This run uses the IHP SG13G2 PDK with a modified .lib file. The gates' delay, capacitance and power values were changed, so the results differ from those of the original IHP SG13G2. The other PDK files (.lef, .gds, wire RC) are unchanged.

### config.mk
export PLATFORM = ihp-sg13g2
export DESIGN_NAME = uart_rx_byte
export DESIGN_NICKNAME = d
export VERILOG_FILES = /design/src/rtl/uart_rx_byte.sv
export SDC_FILE = /design/constraint.sdc
export NUM_CORES = 1
export LEC_CHECK = 0
export ABC_AREA = 1
export BUFFER_PORTS_ARGS = -buffer_cell sg13g2_buf_2
export CAP_MARGIN = 10
export CORE_MARGIN = 17
export CORE_UTILIZATION = 43
export DETAILED_ROUTE_END_ITERATION = 10
export GPL_TIMING_DRIVEN = 1
export LIB_FILES = /design/modified/sg13g2_stdcell_typ_1p20V_25C.lib
export SKIP_LAST_GASP = 1
export SLEW_MARGIN = 20
export SYNTH_ARGS = -nofsm -noshare
export SYNTH_HDL_FRONTEND = slang
export SYNTH_SLANG_ARGS = --single-unit
### constraint.sdc
create_clock -name clk -period 1.7 [get_ports clk]
set_input_delay 0 -clock clk [delete_from_list [all_inputs] [get_ports clk]]
set_output_delay 0 -clock clk [all_outputs]
set_load 0.02 [all_outputs]
### src/rtl/uart_rx_byte.sv
// UART receiver: 8N1 frames on rx become value plus a one-cycle data_valid strobe.
// Define UART_RX_PARITY_EN to receive 8E1 frames instead (even parity checked before the stop bit).
`timescale 1ns/1ps
module uart_rx_byte #(
  parameter int CLK_FREQ = 50_000_000,
  parameter int BAUD     = 9600
) (
  input  logic       clk,
  input  logic       rst,
  input  logic       rx,
  output logic [7:0] value,
  output logic       data_valid,
  output logic       frame_error,
  output logic       busy
);

  localparam int CLKS_PER_BIT = CLK_FREQ / BAUD;
  localparam int CW           = (CLKS_PER_BIT > 1) ? $clog2(CLKS_PER_BIT) : 1;
  localparam logic [CW-1:0] HALF_LAST = CW'(CLKS_PER_BIT / 2 - 1);
  localparam logic [CW-1:0] FULL_LAST = CW'(CLKS_PER_BIT - 1);

`ifdef UART_RX_PARITY_EN
  typedef enum logic [2:0] {
    IDLE   = 3'd0,
    START  = 3'd1,
    DATA   = 3'd2,
    PARITY = 3'd3,
    STOP   = 3'd4
  } state_t;

  // Even parity: the data bits plus the parity bit must hold an even number of ones.
  function automatic logic even_parity_ok(input logic [7:0] data, input logic par);
    return ((^{data, par}) == 1'b0);
  endfunction
`else
  typedef enum logic [2:0] {
    IDLE  = 3'd0,
    START = 3'd1,
    DATA  = 3'd2,
    STOP  = 3'd4
  } state_t;
`endif

  state_t        state_r;
  logic          rx_meta_r;
  logic          rx_sync_r;
  logic [CW-1:0] cnt_r;
  logic [2:0]    idx_r;
  logic [7:0]    shift_r;
`ifdef UART_RX_PARITY_EN
  logic          parity_r;
`endif

  // Two-flop synchroniser for the asynchronous serial line (idle high).
  always_ff @(posedge clk) begin
    if (rst) begin
      rx_meta_r <= 1'b1;
      rx_sync_r <= 1'b1;
    end else begin
      rx_meta_r <= rx;
      rx_sync_r <= rx_meta_r;
    end
  end

  // Frame FSM with registered strobes, busy and value.
  always_ff @(posedge clk) begin
    if (rst) begin
      state_r     <= IDLE;
      cnt_r       <= {CW{1'b0}};
      idx_r       <= 3'd0;
      shift_r     <= 8'h00;
      value       <= 8'h00;
      data_valid  <= 1'b0;
      frame_error <= 1'b0;
      busy        <= 1'b0;
`ifdef UART_RX_PARITY_EN
      parity_r    <= 1'b0;
`endif
    end else begin
      data_valid  <= 1'b0;
      frame_error <= 1'b0;
      case (state_r)
        IDLE: begin
          cnt_r <= {CW{1'b0}};
          idx_r <= 3'd0;
          if (!rx_sync_r) begin
            state_r <= START;
            busy    <= 1'b1;
          end else begin
            state_r <= IDLE;
            busy    <= 1'b0;
          end
        end
        START: begin
          // Re-check the line at mid start bit to reject glitches.
          if (cnt_r == HALF_LAST) begin
            cnt_r <= {CW{1'b0}};
            if (!rx_sync_r) begin
              state_r <= DATA;
            end else begin
              state_r <= IDLE;
              busy    <= 1'b0;
            end
          end else begin
            cnt_r <= cnt_r + CW'(1);
          end
        end
        DATA: begin
          if (cnt_r == FULL_LAST) begin
            cnt_r          <= {CW{1'b0}};
            shift_r[idx_r] <= rx_sync_r;
            if (idx_r == 3'd7) begin
              idx_r   <= 3'd0;
`ifdef UART_RX_PARITY_EN
              state_r <= PARITY;
`else
              state_r <= STOP;
`endif
            end else begin
              idx_r <= idx_r + 3'd1;
            end
          end else begin
            cnt_r <= cnt_r + CW'(1);
          end
        end
`ifdef UART_RX_PARITY_EN
        PARITY: begin
          if (cnt_r == FULL_LAST) begin
            cnt_r    <= {CW{1'b0}};
            parity_r <= rx_sync_r;
            state_r  <= STOP;
          end else begin
            cnt_r <= cnt_r + CW'(1);
          end
        end
`endif
        STOP: begin
          // Leave at mid stop bit so a back-to-back start edge is not missed.
          if (cnt_r == FULL_LAST) begin
            cnt_r   <= {CW{1'b0}};
            state_r <= IDLE;
            busy    <= 1'b0;
`ifdef UART_RX_PARITY_EN
            if (rx_sync_r && even_parity_ok(shift_r, parity_r)) begin
`else
            if (rx_sync_r) begin
`endif
              value      <= shift_r;
              data_valid <= 1'b1;
            end else begin
              frame_error <= 1'b1;
            end
          end else begin
            cnt_r <= cnt_r + CW'(1);
          end
        end
        default: begin
          state_r <= IDLE;
          cnt_r   <= {CW{1'b0}};
          idx_r   <= 3'd0;
          busy    <= 1'b0;
        end
      endcase
    end
  end

endmodule
### ihp-sg13g2_excerpts/config.mk
# Some lines of ihp-sg13g2/config.mk
# A value set with ?= is a default, which the design's own settings replace.
export DONT_USE_CELLS += \
sg13g2_lgcp_1 \
sg13g2_sighold \
sg13g2_slgcp_1 \
sg13g2_dfrbp_2
export MIN_ROUTING_LAYER    ?= Metal2
export MAX_ROUTING_LAYER    ?= Metal5
### ihp-sg13g2_excerpts/tech.lef
# Some lines of ihp-sg13g2/lef/sg13g2_tech.lef
LAYER Metal1
  TYPE ROUTING ;
  DIRECTION HORIZONTAL ;
  PITCH 0.42 ;
  WIDTH 0.16 ;
END Metal1
LAYER Metal2
  TYPE ROUTING ;
  DIRECTION VERTICAL ;
  PITCH 0.48 ;
  WIDTH 0.20 ;
END Metal2
LAYER Metal3
  TYPE ROUTING ;
  DIRECTION HORIZONTAL ;
  PITCH 0.42 ;
  WIDTH 0.20 ;
END Metal3
LAYER Metal4
  TYPE ROUTING ;
  DIRECTION VERTICAL ;
  PITCH 0.48 ;
  WIDTH 0.20 ;
END Metal4
LAYER Metal5
  TYPE ROUTING ;
  DIRECTION HORIZONTAL ;
  PITCH 0.42 ;
  WIDTH 0.20 ;
END Metal5
# Some lines of ihp-sg13g2/lef/sg13g2_stdcell.lef
SITE CoreSite
  CLASS CORE ;
  SIZE 0.48 BY 3.78 ;
END CoreSite
### ihp-sg13g2_excerpts/setRC.tcl
# Some lines of ihp-sg13g2/setRC.tcl
# Resistance in kohm and capacitance in pF, per um of wire. Final timing uses extracted values instead.
set_layer_rc -layer Metal2 -resistance 2.53519E-03 -capacitance 1.69121E-04
set_layer_rc -layer Metal3 -resistance 1.54329E-03 -capacitance 1.82832E-04
set_layer_rc -layer Metal4 -resistance 6.31424E-04 -capacitance 1.66454E-04
set_layer_rc -layer Metal5 -resistance 6.84051E-04 -capacitance 8.57431E-05
set_wire_rc -signal -resistance 2.07259E-03 -capacitance 1.73072E-04
set_wire_rc -clock -resistance 2.48603E-03 -capacitance 1.44812E-04
### ihp-sg13g2_excerpts/modified/cells.lib
/* modified .lib (not the original values) */
/* Excerpt of the modified library that the flow read. It holds, for a selection of cell families,
   the type with the most total area after synthesis (run 1). Some cells of the worst setup path
   after synthesis (run 1) are included. Some of that path's arcs have their delay table, with only
   the index points near the path's slews and loads. Further tables are examples, with their first
   few index points only. Everything else is left out. */
/* /design/modified/sg13g2_stdcell_typ_1p20V_25C.lib (modified) */
library (sg13g2_stdcell_typ_1p20V_25C) {
  delay_model : table_lookup;
  capacitive_load_unit (1,pf);
  leakage_power_unit : "1pW";
  time_unit : "1ns";
  voltage_unit : "1V";
  nom_voltage : 1.2;
  power_lut_template (POWER_7x7ds1) {
    variable_1 : input_transition_time;
    variable_2 : total_output_net_capacitance;
  }
  lu_table_template (TIMING_DELAY_7x7ds1) {
    variable_1 : input_net_transition;
    variable_2 : total_output_net_capacitance;
  }
  power_lut_template (passive_POWER_7x1ds1) {
    variable_1 : input_transition_time;
  }
  cell (sg13g2_a21oi_1) {
    area : 9.072;
    cell_leakage_power : 131.649;
    pin (Y) {
      direction : "output";
      function : "!((A1*A2)+B1)";
      timing () {
        related_pin : "A1";
        timing_sense : negative_unate;
        timing_type : combinational;
        cell_rise (TIMING_DELAY_7x7ds1) {
          index_1 ("0.0186, 0.0966");
          index_2 ("0.001, 0.0234, 0.039");
          values ( \
            "0.0337753, 0.128666, 0.19349", \
            "0.0523064, 0.152037, 0.217166" \
          );
        }
      }
    }
    pin (A1) {
      direction : "input";
      capacitance : 0.0030742;
    }
    pin (A2) {
      direction : "input";
      capacitance : 0.00311048;
    }
    pin (B1) {
      direction : "input";
      capacitance : 0.00293586;
    }
  }
  cell (sg13g2_buf_1) {
    area : 7.2576;
    cell_leakage_power : 121.349;
    pin (X) {
      direction : "output";
      function : "A";
      timing () {
        related_pin : "A";
        timing_sense : positive_unate;
        timing_type : combinational;
        cell_rise (TIMING_DELAY_7x7ds1) {
          index_1 ("0.0186, 0.0966, 0.174");
          index_2 ("0.001, 0.0234");
          values ( \
            "0.0332996, 0.0772611", \
            "0.0555928, 0.0999828", \
            "0.069538, 0.114422" \
          );
        }
      }
    }
    pin (A) {
      direction : "input";
      capacitance : 0.00230866;
    }
  }
  cell (sg13g2_dfrbpq_1) {
    area : 48.9888;
    cell_leakage_power : 357.361;
    pin (Q) {
      direction : "output";
      function : "IQ";
      timing () {
        related_pin : "CLK";
        timing_sense : non_unate;
        timing_type : rising_edge;
        cell_rise (TIMING_DELAY_7x7ds1) {
          index_1 ("0.0186, 0.0966");
          index_2 ("0.001, 0.0234");
          values ( \
            "0.176633, 0.250358", \
            "0.219088, 0.293463" \
          );
        }
      }
    }
    pin (CLK) {
      direction : "input";
      capacitance : 0.00299125;
      internal_power () {
        rise_power (passive_POWER_7x1ds1) {
          index_1 ("0.0186, 0.0966");
          values ( \
            "0.00607574, 0.00586328" \
          );
        }
      }
    }
    pin (D) {
      direction : "input";
      capacitance : 0.00153319;
    }
    pin (RESET_B) {
      direction : "input";
      capacitance : 0.00549359;
    }
    ff (IQ,IQN) {
      clear : "RESET_B'";
      clocked_on : "CLK";
      next_state : "D";
    }
  }
  cell (sg13g2_inv_1) {
    area : 5.4432;
    cell_leakage_power : 47.2524;
    pin (Y) {
      direction : "output";
      function : "!(A)";
    }
    pin (A) {
      direction : "input";
      capacitance : 0.00263805;
    }
  }
  cell (sg13g2_inv_4) {
    area : 10.8864;
    pin (Y) {
      direction : "output";
      function : "!(A)";
      timing () {
        related_pin : "A";
        timing_sense : negative_unate;
        timing_type : combinational;
        cell_fall (TIMING_DELAY_7x7ds1) {
          index_1 ("0.0186, 0.0966, 0.174, 0.3294");
          index_2 ("0.001, 0.0936");
          values ( \
            "0.0162646, 0.0721143", \
            "0.0319803, 0.117677", \
            "0.0399339, 0.151627", \
            "0.0498548, 0.202455" \
          );
        }
      }
    }
    pin (A) {
      direction : "input";
      capacitance : 0.0103234;
    }
  }
  cell (sg13g2_nand2_1) {
    area : 7.2576;
    cell_leakage_power : 77.9958;
    pin (Y) {
      direction : "output";
      function : "!(A*B)";
      internal_power () {
        related_pin : "B";
        rise_power (POWER_7x7ds1) {
          index_1 ("0.0186, 0.0966");
          index_2 ("0.001, 0.0234, 0.039");
          values ( \
            "0.00191815, 0.00206323, 0.00203896", \
            "0.00176814, 0.00192937, 0.00193448" \
          );
        }
      }
    }
    pin (A) {
      direction : "input";
      capacitance : 0.00213559;
    }
    pin (B) {
      direction : "input";
      capacitance : 0.00220381;
    }
  }
  cell (sg13g2_nand2_2) {
    area : 10.8864;
    pin (Y) {
      direction : "output";
      function : "!(A*B)";
      timing () {
        related_pin : "A";
        timing_sense : negative_unate;
        timing_type : combinational;
        cell_fall (TIMING_DELAY_7x7ds1) {
          index_1 ("0.0186, 0.0966, 0.174");
          index_2 ("0.001, 0.0468, 0.078");
          values ( \
            "0.0219296, 0.101505, 0.154038", \
            "0.0384447, 0.134209, 0.187381", \
            "0.0477629, 0.162616, 0.21905" \
          );
        }
      }
    }
    pin (A) {
      direction : "input";
      capacitance : 0.0041378;
    }
    pin (B) {
      direction : "input";
      capacitance : 0.00422772;
    }
  }
  cell (sg13g2_nor2_1) {
    area : 7.2576;
    cell_leakage_power : 83.7527;
    pin (Y) {
      direction : "output";
      function : "!(A+B)";
      internal_power () {
        related_pin : "B";
        rise_power (POWER_7x7ds1) {
          index_1 ("0.0186, 0.0966");
          index_2 ("0.001, 0.0234, 0.039");
          values ( \
            "0.00221144, 0.00262507, 0.00262755", \
            "0.00212886, 0.0023743, 0.00240947" \
          );
        }
      }
    }
    pin (A) {
      direction : "input";
      capacitance : 0.00276702;
    }
    pin (B) {
      direction : "input";
      capacitance : 0.00265634;
    }
  }
  cell (sg13g2_nor2_2) {
    area : 10.8864;
    pin (Y) {
      direction : "output";
      function : "!(A+B)";
      timing () {
        related_pin : "A";
        timing_sense : negative_unate;
        timing_type : combinational;
        cell_rise (TIMING_DELAY_7x7ds1) {
          index_1 ("0.0186, 0.0966");
          index_2 ("0.001, 0.0234, 0.039");
          values ( \
            "0.0263944, 0.071156, 0.101545", \
            "0.0420278, 0.0917217, 0.122644" \
          );
        }
      }
    }
    pin (A) {
      direction : "input";
      capacitance : 0.00528102;
    }
    pin (B) {
      direction : "input";
      capacitance : 0.00509993;
    }
  }
  cell (sg13g2_o21ai_1) {
    area : 9.072;
    cell_leakage_power : 149.435;
    pin (Y) {
      direction : "output";
      function : "!((A1+A2)*B1)";
      timing () {
        related_pin : "A1";
        timing_sense : negative_unate;
        timing_type : combinational;
        cell_rise (TIMING_DELAY_7x7ds1) {
          index_1 ("0.0186, 0.0966, 0.174");
          index_2 ("0.001, 0.0234");
          values ( \
            "0.0507995, 0.169957", \
            "0.0724647, 0.194584", \
            "0.0865518, 0.215661" \
          );
        }
      }
    }
    pin (A1) {
      direction : "input";
      capacitance : 0.00269724;
    }
    pin (A2) {
      direction : "input";
      capacitance : 0.00267248;
    }
    pin (B1) {
      direction : "input";
      capacitance : 0.0025677;
    }
  }
  cell (sg13g2_tiehi) {
    area : 7.2576;
    cell_leakage_power : 55.7435;
    pin (L_HI) {
      direction : "output";
      function : "1";
    }
  }
  cell (sg13g2_xnor2_1) {
    area : 14.5152;
    cell_leakage_power : 134.389;
    pin (Y) {
      direction : "output";
      function : "!(A^B)";
      timing () {
        related_pin : "A";
        timing_sense : non_unate;
        timing_type : combinational;
        cell_rise (TIMING_DELAY_7x7ds1) {
          index_1 ("0.0186, 0.0966, 0.174");
          index_2 ("0.001, 0.0234, 0.039");
          values ( \
            "0.055484, 0.190143, 0.281874", \
            "0.0835766, 0.222955, 0.315057", \
            "0.101028, 0.251294, 0.344192" \
          );
        }
      }
    }
    pin (A) {
      direction : "input";
      capacitance : 0.00545314;
    }
    pin (B) {
      direction : "input";
      capacitance : 0.00493566;
    }
  }
}
(results with the modified .lib)
; ---- Word level (Yosys, flattened, before mapping)
; Index checks and enable logic that the tools add are counted.
[classes]
addsub = 2
n_mul = 0
div = 0
n_lt_le_gt_ge = 2
n_eq_ne = 11
shifts = 0
muxes = 22
n_bitwise = 4
n_reduce_logical = 10
[op_table]
columns = op, count
row1 = 2-to-1 mux 13 bit, 2
row2 = one-hot mux 13 bit (2 select lines), 1
row3 = 2-to-1 mux 3 bit, 6
row4 = adder 13 x 1 -> 13 bit (second input constant), 1
row5 = == test 13 x 12 -> 1 bit (second input constant), 1
row6 = == test 13 bit (second input constant), 1
row7 = one-hot mux 3 bit (4 select lines), 1
row8 = != test 2 bit (second input constant), 5
row9 = bitwise mux 8 bit, 1
row10 = AND reduction 4 bit, 2
row11 = 2-to-1 mux 1 bit, 7
row12 = == test 3 bit (second input constant), 2
row13 = one-hot mux 3 bit (2 select lines), 1
row14 = < comparator 3 x 4 -> 1 bit (second input constant), 1
row15 = NOT 1 bit, 4
row16 = one-hot mux 1 bit (4 select lines), 1
row17 = AND reduction 2 bit, 2
row18 = OR reduction 2 bit, 2
row19 = adder 3 x 1 -> 3 bit (second input constant), 1
row20 = demux 1 bit (select 3 bit), 1
row21 = == test 3 x 1 -> 1 bit (second input constant), 1
row22 = == test 3 x 2 -> 1 bit (second input constant), 1
row23 = >= comparator 3 x 1 -> 1 bit (second input constant), 1
row24 = logical NOT 3 bit, 1
row25 = other kinds (4), 4
[totals]
regBits = 40
latchBits = 0
ram_bits = 0
mem_bits_ro = 0
inputBits = 3
out_inout_bits = 11
n_memories = 0

; ---- Depth between registers and ports, before layout
; Gate-level depths: netlist (run 1).
[logic_depth]
depth_word = 5
mapped_depth = 10
ltp_nobuf = 10

; ---- Worst setup path after synthesis (run 1)
; OpenSTA, ideal clock, no wires.
[synth_timing]
path_type = register to register
from = register cnt_r[4]
to = register value[0]
setup_ns = 0.134
t_arrival_ns = 0.685
path_slack_ns = 0.881
stages_incl_launch_ff = 10
synth_period_minus_slack_ns = 0.819
path_cell_list = dfrbpq_1 > inv_2 > nor2b_2 > nand3_1 > nor2_2 > nand2_2 > nor2_2 > inv_4 > nor2_1 > nor3_1
[synth_via]
elab_chain_len = 2
[synth_lines]
columns = element, line_no
row1 = from (decl), 47  ; logic [CW-1:0] cnt_r;
row2 = from (signal assigned), 69  ; cnt_r <= {CW{1'b0}};
row3 = from (signal assigned), 84  ; cnt_r <= {CW{1'b0}};
row4 = from (signal assigned), 97  ; cnt_r <= {CW{1'b0}};
row5 = == test 13 bit, 139  ; if (cnt_r == FULL_LAST) begin
row6 = AND reduction 3 bit (no line), -
row7 = to (signal assigned), 148  ; value <= shift_r;
row8 = to (decl), 11  ; output logic [7:0] value,
; Every way passes these cells.
; A chain may end at the register's enable or synchronous reset.

; ---- Final worst setup path (run 1)
[layout_timing]
from = register cnt_r[4]
to = register value[2]
; Same word-level chain as after synthesis.

; ---- Cells and area after synthesis (run 1), for the excerpt's cell types
[synth_cells_by_type]
columns = cell, count, area_um2
row1 = dfrbpq_1, 40, 1959.6
row2 = nor2_1, 70, 508.0
row3 = nand2_1, 23, 166.9
row4 = inv_1, 20, 108.9
row5 = a21oi_1, 10, 90.7
row6 = xnor2_1, 5, 72.6
row7 = o21ai_1, 7, 63.5
row8 = nand2_2, 4, 43.5
row9 = nor2_2, 3, 32.7
row10 = buf_1, 4, 29.0
row11 = inv_4, 1, 10.9
row12 = tiehi, 1, 7.3
row13 = types not in the excerpt (11), 69, 664.1
row14 = all cells, 257, 3757.6

; ---- Cell delays on the worst setup path before layout (run 1)
; OpenSTA, ideal clock, no wires.
[synth_path_start]
path_type = register to register
launch_clock_arrival_ns = 0.0000
[synth_arcs]
columns = cell, pins, edge_in_out, input_transition_ns, fanout, load_cap_pF, arc_delay_ns, out_arrival_ns
row1 = dfrbpq_1, CLK to Q, rise to rise, 0.0000, 6, 0.0213, 0.2331, 0.2331
row2 = inv_2, A to Y, rise to fall, 0.1073, 1, 0.0050, 0.0430, 0.2761
row3 = nor2b_2, A to Y, fall to rise, 0.0289, 2, 0.0044, 0.0294, 0.3055
row4 = nand3_1, A to Y, rise to fall, 0.0257, 2, 0.0080, 0.0702, 0.3756
row5 = nor2_2, A to Y, fall to rise, 0.0709, 5, 0.0160, 0.0691, 0.4448
row6 = nand2_2, A to Y, rise to fall, 0.0580, 2, 0.0075, 0.0428, 0.4876
row7 = nor2_2, B to Y, fall to rise, 0.0330, 9, 0.0323, 0.0882, 0.5758
row8 = inv_4, A to Y, rise to fall, 0.1003, 9, 0.0257, 0.0555, 0.6313
row9 = nor2_1, B to Y, fall to rise, 0.0391, 1, 0.0027, 0.0347, 0.6660
row10 = nor3_1, C to Y, rise to fall, 0.0303, 1, 0.0015, 0.0192, 0.6853
[synth_capture]
t_arrival_ns = 0.6853
required_time_ns = 1.5661
path_slack_ns = 0.8809

(results with the modified .lib)
==> metrics.md, run 1 <==
| Metric | Value |
|---|---|
| Outcome | finished, final reports clean |
| Post-CTS setup buffer count | 0 |
| Max-Cap Viols | 0 |
| Clock root cell | buf_4 |
| Crit path max-delay family | simple AND/OR/NAND/NOR gates |
| Period utilization | 0.571 |
| Avg Inst Size Synth | 14.6 µm² |
| GR Overflow Total | 0 |
| Seq cells post-synth | 40 |
| Final setup viols | 0 |
| Initial antenna violation count | 0 |
| Largest net degree at the start of global routing | 9 |
| Antenna Nets Post-Route | 0 |
| Actual slew at the worst max-slew pin | 0.186 ns |
| Vias in the first global route | 1790 |
| Clock buffer depth | 2 |
| Ys Warns | 1 |
| Max-fanout violation count | 0 |
| Metal3 wire len | 2.77 mm |
| Fmax | 1030 MHz |
| Metal2 Wirelength | 2.86 mm |
| Reg area | 1960 µm² |
| Leading register cell type out of synthesis | dfrbpq_1 |
| Leak | 254 nW |
| RSZ-0062 raised after global routing | false |
| Fillers | 513 |
| Clk slew on worst S/H paths | 0.03 ns |
| Hold_sp | rst |
| Crit Reg-Reg Endpoint | value[2] |
| DRT Pass-1 Iters | 4 |
| Std cell rows | 24 |
| Post-DP HPWL | 4.38 mm |
| Die height | 127 µm |
| Top cell by count, worst path | nor2_2 |
| Crit path max-delay cell type | dfrbpq_1 |
| Worst reg-to-reg setup slack | 0.73 ns |
| Tap Count | 0 |
| Io pins | 14 |
| Vias | 1684 |
| Pins over their slew limit | 0 |
| RePlAce Congestion | 0.477 |
| Layout Nets | 326 |
| Startpoint Class | register |
| Post-CTS resize count | 0 |
| Worst-Skew Late Latency | 0.15 ns |
| Final wirelength | 5.68 mm |
| # diodes | 0 |
| Max-slew headroom | 0.926 |
| Most frequent cells in the layout | nor2_1, dfrbpq_1, tiehi |
| Area of the multi-input gates | 1610 µm² |
| Arr. time, crit path | 0.97 ns |
| Post-Synthesis Cells | 257 |
| Pre-CTS WS | 0.730 ns |
| DR iter-0 viols | 110 |
| PwrDens | 282 nW/µm² |
| Endpoints failing hold | 0 |
| Hold depth | 3 |
| Post-layout minimum cycle time | 0.970 ns |
| Initial Util | 0.445 |
| CTS tree | built |
| Critical path type | reg2reg |
| Tot GR Track Use | 0.0550 |
| CP Max Fanout | 8 |
| Clock Skew | 0.00305 ns |
| R2R depth | 9 |
| Reg2reg start | cnt_r[4] |
| Most common cell after layout, fill and taps aside | nor2_1 |
| Routed WL per cell | 17.7 µm |
| WL Metal4 | 43 µm |
| CORE AREA | 8450 µm² |
| Peak supply drop | 2.41 mV |
| Min-delay worst type | in2reg |
| Crit end category | register |
| Sequential fraction of the synthesis area | 0.521 |
| Vias per cell | 5.25 |
| Worst path max stage delay | 0.26 ns |
| Max H-tree Level | 3 |
| Distinct cells, synth | 23 |
| Layout area overhead | 15.2% |
| PortBufs | 13 |
| Residual DRC count | 0 |
| Die W | 127 µm |
| First-pass GRT wire length | 9.76 mm |
| Cts hold-fix bufs | 2 |
| CP bufs+invs | 2 |
| Total CTS buffers | 9 |
| Share of layout cells above drive strength 1 | 0.125 |
| Setup_tns | 0 ns |
| Final worst slack | 0.730 ns |
| Die area | 16300 µm² |
| Clock sinks | 40 |
| Worst hold endpoint | state_r[0] |
| Mapped cell area | 3760 µm² |
| Critical Path, Cell by Cell | inv_2 > nor2b_2 > nand3_1 > nor2_2 > nand2_2 > nor2_2 > buf_1 > nor2_1 > nor3_1 |
| Worst EP required | 1.70 ns |
sequential cells by signal (all words and copies together), names as in the netlist:
signal       flops
busy             1
cnt_r           13
data_valid       1
frame_error      1
idx_r            3
rx_meta_r        1
rx_sync_r        1
shift_r          8
state_r          3
value            8
where the power goes:
| part | total (W) | switching (W) | internal (W) |
|---|---|---|---|
| Sequential | 0.000729 | 0.0000130 | 0.000716 |
| Combinational | 0.000150 | 0.000104 | 0.0000467 |
| Clock | 0.000341 | 0.000212 | 0.000129 |
tightest hold or removal path: cells and delay by family:
kind | cells | cell delay, ns
AOI/OAI and AO/OA | 1 | 0.02
buffers and inverters | 2 | 0.29
how the worst max path moves through the flow:
stage / from / endpoint / depth (start not counted)
floorplan: cnt_r[4] / value[0] / 9
global placement: cnt_r[4] / value[2] / 9
detailed placement: cnt_r[4] / value[7] / 9
CTS: cnt_r[4] / value[7] / 9
global route: cnt_r[4] / shift_r[3] / 8
finish: cnt_r[4] / value[2] / 9
synthesized netlist by cell type, types with 2 or more instances:
library cell  number  area share
a21oi_1           10       0.024
buf_1              4      0.0077
dfrbpq_1          40        0.52
inv_1             20       0.029
inv_2              3      0.0058
nand2_1           23       0.044
nand2_2            4       0.012
nand3_1           11       0.027
nor2_1            70        0.14
nor2_2             3      0.0087
nor2b_1            9       0.022
nor2b_2            3       0.010
nor3_1            34       0.082
nor3_2             3       0.013
nor4_1             2      0.0058
o21ai_1            7       0.017
xnor2_1            5       0.019
stage by stage:
stage	power (W)	instance area (µm²)	hold WS (ns)	utilization	std cells
2_1_floorplan	0.000845	4040	0.0905	-	296
3_5_place_dp	0.000882	4160	0.118	0.493	310
3_3_place_gp	0.000883	4160	0.119	0.493	310
5_1_grt	0.00130	4330	0.198	0.512	321
6_report	0.00122	4330	0.201	0.512	321
4_1_cts	0.00124	4330	0.197	0.512	321
logic make-up after synthesis:
family | synth area share
AOI/OAI and AO/OA | 0.0449
buffers and inverters | 0.0478
other | 0.00193
xor gates and xnor gates | 0.0193
DFF | 0.521
and+or+nand+nor | 0.365
cell type report:
type,count,area share
flip-flops and latches,40,0.453
multi-input cells,187,0.372
tie cells,40,0.0671
repair buffers,21,0.0449
inverters,24,0.0327
clock buffers,9,0.0302
per-layer routing:
layer   GRT usage  vias up  part of all wire
Metal1          -      946                 -
Metal2      0.125      722              0.50
Metal3     0.0972       16              0.49
Metal4          0        0            0.0076
Metal5          0        -                 0
No activity file was read; power rests on OpenSTA's default activity.
==> inputs of run 2 (changes only) <==
- clock period: 1.7 -> 0.8 ns (I/O delays scaled with it)
(results with the modified .lib)
==> run 2 against run 1 <==
- cell count up 20%
- die area unchanged
- sequential cell count is the same
- global-route usage up 0.39 points
- total power up 130%
- design area grew 19%
- register-to-register slack worse by 0.83 ns
- critical path depth unchanged
- clock power rose by 140%
- routed wire length grew 16%
- sequential share of layout area is 7.2 points lower
- the run now ends with setup timing unresolved
- non-clock buffer count increased by 57
==> metrics.md, run 2 (synthesized netlist as in run 1, its figures left out) <==
| Metric | Value |
|---|---|
| Outcome | complete, but fails checks (was finished, final reports clean) |
| Violated checks | setup timing |
| Crit end category | register (unchanged) |
| Worst reg-to-reg setup slack | -0.1 ns (was 0.73 ns) |
| Non-Filler Instances | 384 (was 321) |
| GR Util Metal3 | 0.0988 (was 0.0972) |
| Layout area overhead | 37.6% (was 15.2%) |
| Most frequent cells in the layout | buf_1, nor2_1, tiehi (was nor2_1, dfrbpq_1, tiehi) |
| Vias | 1911 (was 1684) |
| Worst EP required | 0.82 ns (was 1.70 ns) |
| Worst-Skew Late Latency | 0.14 ns (was 0.15 ns) |
| Most common cell after layout, fill and taps aside | buf_1 (was nor2_1) |
| # diodes | 0 (unchanged) |
| Tot GR Track Use | 0.0588 (was 0.0550) |
| Arr. time, crit path | 0.91 ns (was 0.97 ns) |
| Antenna Nets Post-Route | 0 (unchanged) |
| Residual DRC count | 0 (unchanged) |
| Period utilization | 1.12 (was 0.571) |
| PwrDens | 542 nW/µm² (was 282 nW/µm²) |
| Io pins | 14 (unchanged) |
| Endpoints failing hold | 0 (unchanged) |
| First-pass GRT wire length | 10.7 mm (was 9.76 mm) |
| Fmax | 1110 MHz (was 1030 MHz) |
| Total CTS buffers | 9 (unchanged) |
| Pins over their slew limit | 0 (unchanged) |
| Metal2 usage | 0.141 (was 0.125) |
| Largest Register | cnt_r (unchanged) |
| CTS tree | built (unchanged) |
| Clock buffer depth | 2 (unchanged) |
| CP Max Fanout | 6 (was 8) |
| R2R depth | 9 (unchanged) |
| Die height | 127 µm (unchanged) |
| Actual slew at the worst max-slew pin | 0.139 ns (was 0.186 ns) |
| RePlAce Congestion | 0.463 (was 0.477) |
| Share of layout cells above drive strength 1 | 0.328 (was 0.125) |
| Worst hold endpoint | state_r[0] (unchanged) |
| Max-fanout violation count | 0 (unchanged) |
| Largest register FFs | 13 (unchanged) |
| Clock sinks | 40 (unchanged) |
| Largest net degree at the start of global routing | 9 (unchanged) |
| Grt peak-use layer | Metal2 (unchanged) |
| GR Util Metal4 | 0 (unchanged) |
| Power, Total | 0.00280 W (was 0.00122 W) |
| Max-slew headroom | 0.945 (was 0.926) |
| Die area | 16300 µm² (unchanged) |
| Hold depth | 3 (unchanged) |
| Fillers | 479 (was 513) |
| PortBufs | 13 (unchanged) |
| Die W | 127 µm (unchanged) |
| Critical path type | reg2reg (unchanged) |
| Peak supply drop | 6.14 mV (was 2.41 mV) |
| Clock Skew | 0.00228 ns (was 0.00305 ns) |
| Final worst slack | -0.0986 ns (was 0.730 ns) |
| Startpoint Class | register (unchanged) |
| Top Registers | cnt_r: 13 flops, shift_r: 8 flops, value: 8 flops (unchanged) |
| Routed WL per cell | 17.1 µm (was 17.7 µm) |
| Crit Reg-Reg Endpoint | shift_r[0] (was value[2]) |
| Final wirelength | 6.56 mm (was 5.68 mm) |
| Leak | 211 nW (was 254 nW) |
| Clock root cell | buf_4 (unchanged) |
| DRT Pass-1 Iters | 4 (unchanged) |
| Layout Nets | 383 (was 326) |
| RSZ-0062 raised after global routing | true (was false) |
| Reg2reg start | cnt_r[4] (unchanged) |
| Post-layout minimum cycle time | 0.899 ns (was 0.970 ns) |
| Placed Cells | 361 (was 310) |
| Post-DP HPWL | 4.76 mm (was 4.38 mm) |
| Initial Util | 0.445 (unchanged) |
| DR iter-0 viols | 91 (was 110) |
| Vias per cell | 4.98 (was 5.25) |
| GR Overflow Total | 0 (unchanged) |
| Final setup viols | 28 (was 0) |
| Tap Count | 0 (unchanged) |
| Vias in the first global route | 1961 (was 1790) |
| Hold_sp | rst (unchanged) |
| Max-Cap Viols | 0 (unchanged) |
| Clk slew on worst S/H paths | 0.03 ns (about the same) |
| Max H-tree Level | 3 (unchanged) |
| Std cell rows | 24 (unchanged) |
| Util after Layout | 0.612 (was 0.512) |
| Initial antenna violation count | 0 (unchanged) |
| CORE AREA | 8450 µm² (unchanged) |
| Min-delay worst type | in2reg (unchanged) |
-- run 2: cell type report --
class / instances / area [µm²] / share of cell area
flip-flops and latches: 40 / 1970 / 0.380
multi-input cells: 187 / 1920 / 0.371
repair buffers: 78 / 664 / 0.128
tie cells: 40 / 290 / 0.0562
clock buffers: 15 / 174 / 0.0337
inverters: 24 / 154 / 0.0298
-- run 2: how the worst max path moves through the flow --
stage              from          to  depth (start not counted)
2_1_floorplan  cnt_r[6]    value[0]                          8
3_3_place_gp   cnt_r[4]  shift_r[0]                          9
3_5_place_dp   cnt_r[4]    value[6]                          9
4_1_cts        cnt_r[6]  shift_r[5]                          9
5_1_grt        cnt_r[6]  shift_r[0]                          8
6_report       cnt_r[4]  shift_r[0]                          9
-- run 2: layer usage --
metal   up-vias  wire length (µm)
Metal2      820              3470
Metal3       16              2980
Metal1     1075                 -
Metal4        0               110
Metal5        -                 0
-- run 2: what timing repair did --
action | 4_1_cts | 5_1_grt
setup buffers | 8 | 6
endpoints found under the hold margin | 2 | 0
hold buffers | 2 | 0
pin swaps | 14 | 17
gates resized for setup | 33 | 46
setup endpoints to repair | 32 | 37
-- run 2: report_power, final --
group | internal [W] | switching, W | total [W]
Sequential | 0.00152 | 0.0000159 | 0.00154
Clock | 0.000330 | 0.000485 | 0.000815
Combinational | 0.000154 | 0.000294 | 0.000449
-- run 2: metrics by stage --
stage / area [µm²] / hold WS, ns / setup slack [ns] / setup TNS (ns)
after global placement: 4570 / 0.122 / -0.0568 / -0.941
after detailed placement: 4570 / 0.125 / -0.0784 / -1.09
after CTS: 4960 / 0.204 / -0.0813 / -1.49
final: 5170 / 0.212 / -0.0986 / -1.79
after global routing: 5170 / 0.212 / -0.158 / -4.00
after floorplan: 4040 / 0.0905 / 0.00476 / 0
-- run 2: worst max-delay path, cell delays in order, from the launching register on --
cell and delay [ns]:
dfrbpq_2 0.21, inv_2 0.03, nor2b_2 0.05, nand3_1 0.10, nor2_2 0.08, buf_1 0.06
nand2_2 0.08, buf_2 0.08, nor3_2 0.06, nor3_2 0.03
==> inputs of run 3 (changes only) <==
- BUFFER_PORTS_ARGS: -buffer_cell sg13g2_buf_2 -> default
- CORE_MARGIN: 17 -> default
- DONT_BUFFER_PORTS: default -> 1
- GPL_TIMING_DRIVEN: 1 -> 0
(results with the modified .lib)
==> run 3 against run 2 <==
- the flow still finishes with violations (setup timing)
- first-iteration DRC count down 18%
- non-clock buffer count down 34
- clock skew increased by 0.0015 ns
- routed wire length rose by 0.49%
- critical path type unchanged
- largest cell class unchanged
- largest power group unchanged
==> metrics.md, run 3 (synthesized netlist as in run 1, its figures left out) <==
| Metric | Value |
|---|---|
| DRT Pass-1 Iters | 4 (unchanged) |
| Die W | 128 µm (was 127 µm) |
| Top Registers | cnt_r: 13 flops, shift_r: 8 flops, value: 8 flops (unchanged) |
| Worst reg-to-reg setup slack | -0.08 ns (was -0.1 ns) |
| Critical Path, Cell by Cell | inv_2 > nor2b_2 > nand3_1 > buf_2 > nor2_2 > buf_2 > nand3_1 > buf_4 > nor2_2 > nor2_2 > nor3_2 (was inv_2 > nor2b_2 > nand3_1 > nor2_2 > buf_1 > nand2_2 > buf_2 > nor3_2 > nor3_2) |
| Worst-Skew Late Latency | 0.15 ns (was 0.14 ns) |
| CP Max Fanout | 8 (was 6) |
| # diodes | 0 (unchanged) |
| Initial antenna violation count | 0 (unchanged) |
| Clock buffer depth | 2 (unchanged) |
| Layout Nets | 349 (was 383) |
| CP bufs+invs | 4 (was 3) |
| Reg2reg start | cnt_r[4] (unchanged) |
| Clk slew on worst S/H paths | 0.03 ns (about the same) |
| Clock sinks | 40 (unchanged) |
| Top cell by count, worst path | nor2_2 (was nor3_2) |
| Crit path max-delay cell type | dfrbpq_2 (unchanged) |
| Switching share of power | 0.277 (was 0.284) |
| Final wirelength | 6.59 mm (was 6.56 mm) |
| Antenna Nets Post-Route | 0 (unchanged) |
| Pins over their slew limit | 0 (unchanged) |
| DR iter-0 viols | 75 (was 91) |
| CORE AREA | 8450 µm² (unchanged) |
| First-pass GRT wire length | 10.7 mm (about the same) |
| P_int | 0.00200 W (was 0.00201 W) |
| Violated checks | setup timing (unchanged) |
| Actual slew at the worst max-slew pin | 0.150 ns (was 0.139 ns) |
| Vias | 1802 (was 1911) |
| Fillers | 463 (was 479) |
| RePlAce Congestion | 0.452 (was 0.463) |
| Vias per cell | 5.13 (was 4.98) |
| Tap Count | 0 (unchanged) |
| Crit Reg-Reg Endpoint | shift_r[1] (was shift_r[0]) |
| Logic gate share of total power | 0.142 (was 0.160) |
| Worst hold endpoint | rx_meta_r (was state_r[0]) |
| Hold depth | 3 (unchanged) |
| Clock root cell | buf_4 (unchanged) |
| R2R depth | 11 (was 9) |
| Arr. time, crit path | 0.89 ns (was 0.91 ns) |
| Max H-tree Level | 3 (unchanged) |
| Hold_sp | rst (unchanged) |
| Post-layout minimum cycle time | 0.883 ns (was 0.899 ns) |
| Final worst slack | -0.0835 ns (was -0.0986 ns) |
| Io pins | 14 (unchanged) |
| Most frequent cells in the layout | nor2_1, tiehi, nor2_2 (was buf_1, nor2_1, tiehi) |
| Fmax | 1130 MHz (was 1110 MHz) |
| Max-fanout violation count | 0 (unchanged) |
| Crit end category | register (unchanged) |
| Most common cell after layout, fill and taps aside | nor2_1 (was buf_1) |
| Power, Total | 0.00277 W (was 0.00280 W) |
| PwrDens | 563 nW/µm² (was 542 nW/µm²) |
| Final setup viols | 31 (was 28) |
| Clock power frac | 0.298 (was 0.291) |
| Vias in the first global route | 1929 (was 1961) |
| Max-Cap Viols | 0 (unchanged) |
| CTS tree | built (unchanged) |
| Total CTS buffers | 9 (unchanged) |
| Post-DP HPWL | 4.29 mm (was 4.76 mm) |
| Largest net degree at the start of global routing | 9 (unchanged) |
| Share of layout cells above drive strength 1 | 0.291 (was 0.328) |
| Util after Layout | 0.581 (was 0.612) |
| Die height | 128 µm (was 127 µm) |
| Die area | 16500 µm² (was 16300 µm²) |
| Endpoints failing hold | 0 (unchanged) |
| Crit path max-delay family | simple AND/OR/NAND/NOR gates (unchanged) |
| Initial Util | 0.445 (unchanged) |
| RSZ-0062 raised after global routing | true (unchanged) |
| PortBufs | 0 (was 13) |
| Layout area overhead | 30.7% (was 37.6%) |
| Routed WL per cell | 18.8 µm (was 17.1 µm) |
| Worst path max stage delay | 0.22 ns (was 0.21 ns) |
| Leak | 234 nW (was 211 nW) |
| Flop pwr share | 0.560 (was 0.549) |
| GR Overflow Total | 0 (unchanged) |
| P_sw | 0.000766 W (was 0.000795 W) |
| Startpoint Class | register (unchanged) |
| Outcome | complete, but fails checks (unchanged) |
| Max-slew headroom | 0.940 (was 0.945) |
| Worst EP required | 0.81 ns (was 0.82 ns) |
| Critical path type | reg2reg (unchanged) |
| Residual DRC count | 0 (unchanged) |
| Tot GR Track Use | 0.0586 (was 0.0588) |
| Largest register FFs | 13 (unchanged) |
| Std cell rows | 24 (unchanged) |
| Largest Register | cnt_r (unchanged) |
| Period utilization | 1.10 (was 1.12) |
| Clock Skew | 0.00380 ns (was 0.00228 ns) |
| Peak supply drop | 9.45 mV (was 6.14 mV) |
| Min-delay worst type | in2reg (unchanged) |
## run 3: cell count changes in the layout (fill, tap and decap cells not counted), moves of 6 or more
cell      delta
buf_1       -19
buf_8        +6
nor3_1      +13
buf_2       -20
dfrbpq_1     -8
dfrbpq_2     +8
nor3_2      -13
## run 3: power by group through the flow
stage	clock, W	sequential (W)	combinational (W)
6_report	0.000823	0.00155	0.000394
3_3_place_gp	0	0.00157	0.000296
3_5_place_dp	0	0.00157	0.000302
5_1_grt	0.000940	0.00155	0.000450
2_1_floorplan	0	0.00156	0.000233
4_1_cts	0.000867	0.00155	0.000376
## run 3: worst max path at each step
stage                       endpoint  cells after the start      from
after floorplan             value[0]                      8  cnt_r[6]
after global placement      value[6]                      8  cnt_r[6]
after detailed placement    value[0]                     10  cnt_r[6]
after CTS                 shift_r[3]                     10  cnt_r[6]
after global routing      shift_r[1]                     10  cnt_r[6]
final                     shift_r[1]                     11  cnt_r[4]
## run 3: routing by layer
metal / vias up / routed length [µm] / GRT usage
Metal1: 1005 / - / -
Metal2: 765 / 3510 / 0.145
Metal3: 32 / 2900 / 0.0947
Metal4: 0 / 181 / 0.000577
Metal5: - / 0 / 0
## run 3: area by class of cell
type | count | area (µm²) | area share
Buffer | 5 | 43.5 | 0.00887
Clock buffer | 16 | 181 | 0.0370
Inverter | 24 | 158 | 0.0322
Multi-Input combinational cell | 187 | 1790 | 0.365
Sequential cell | 40 | 1980 | 0.404
Tie cell | 40 | 290 | 0.0591
Timing Repair Buffer | 39 | 464 | 0.0946
## run 3: worst register-to-register path: cells and delay by family (launching register included)
kind	cells	stage delay, ns
buf+inv	4	0.22
flops	1	0.22
simple gates	7	0.29
## run 3: through the flow
| stage | setup WS (ns) | instances | setup TNS [ns] | hold WS [ns] | area (µm²) |
|---|---|---|---|---|---|
| after CTS | -0.0493 | 345 | -0.992 | 0.0415 | 4680 |
| after detailed placement | -0.295 | 301 | -4.28 | 0.0958 | 4080 |
| after global placement | -0.175 | 296 | -3.06 | 0.0948 | 4040 |
| after floorplan | 0.00476 | 296 | 0 | 0.0905 | 4040 |
| final | -0.0835 | 351 | -1.53 | 0.0427 | 4910 |
| after global routing | -0.166 | 351 | -4.00 | 0.0509 | 4910 |
## run 3: what timing repair did
| item | in CTS | in global routing |
|---|---|---|
| setup endpoints to repair | 34 | 37 |
| setup buffers | 33 | 7 |
| cloned | 0 | 0 |
| pin swaps | 19 | 15 |
| hold buffers | 1 | 0 |
| hold endpoints to repair | 1 | 0 |
| gates resized for setup | 51 | 30 |
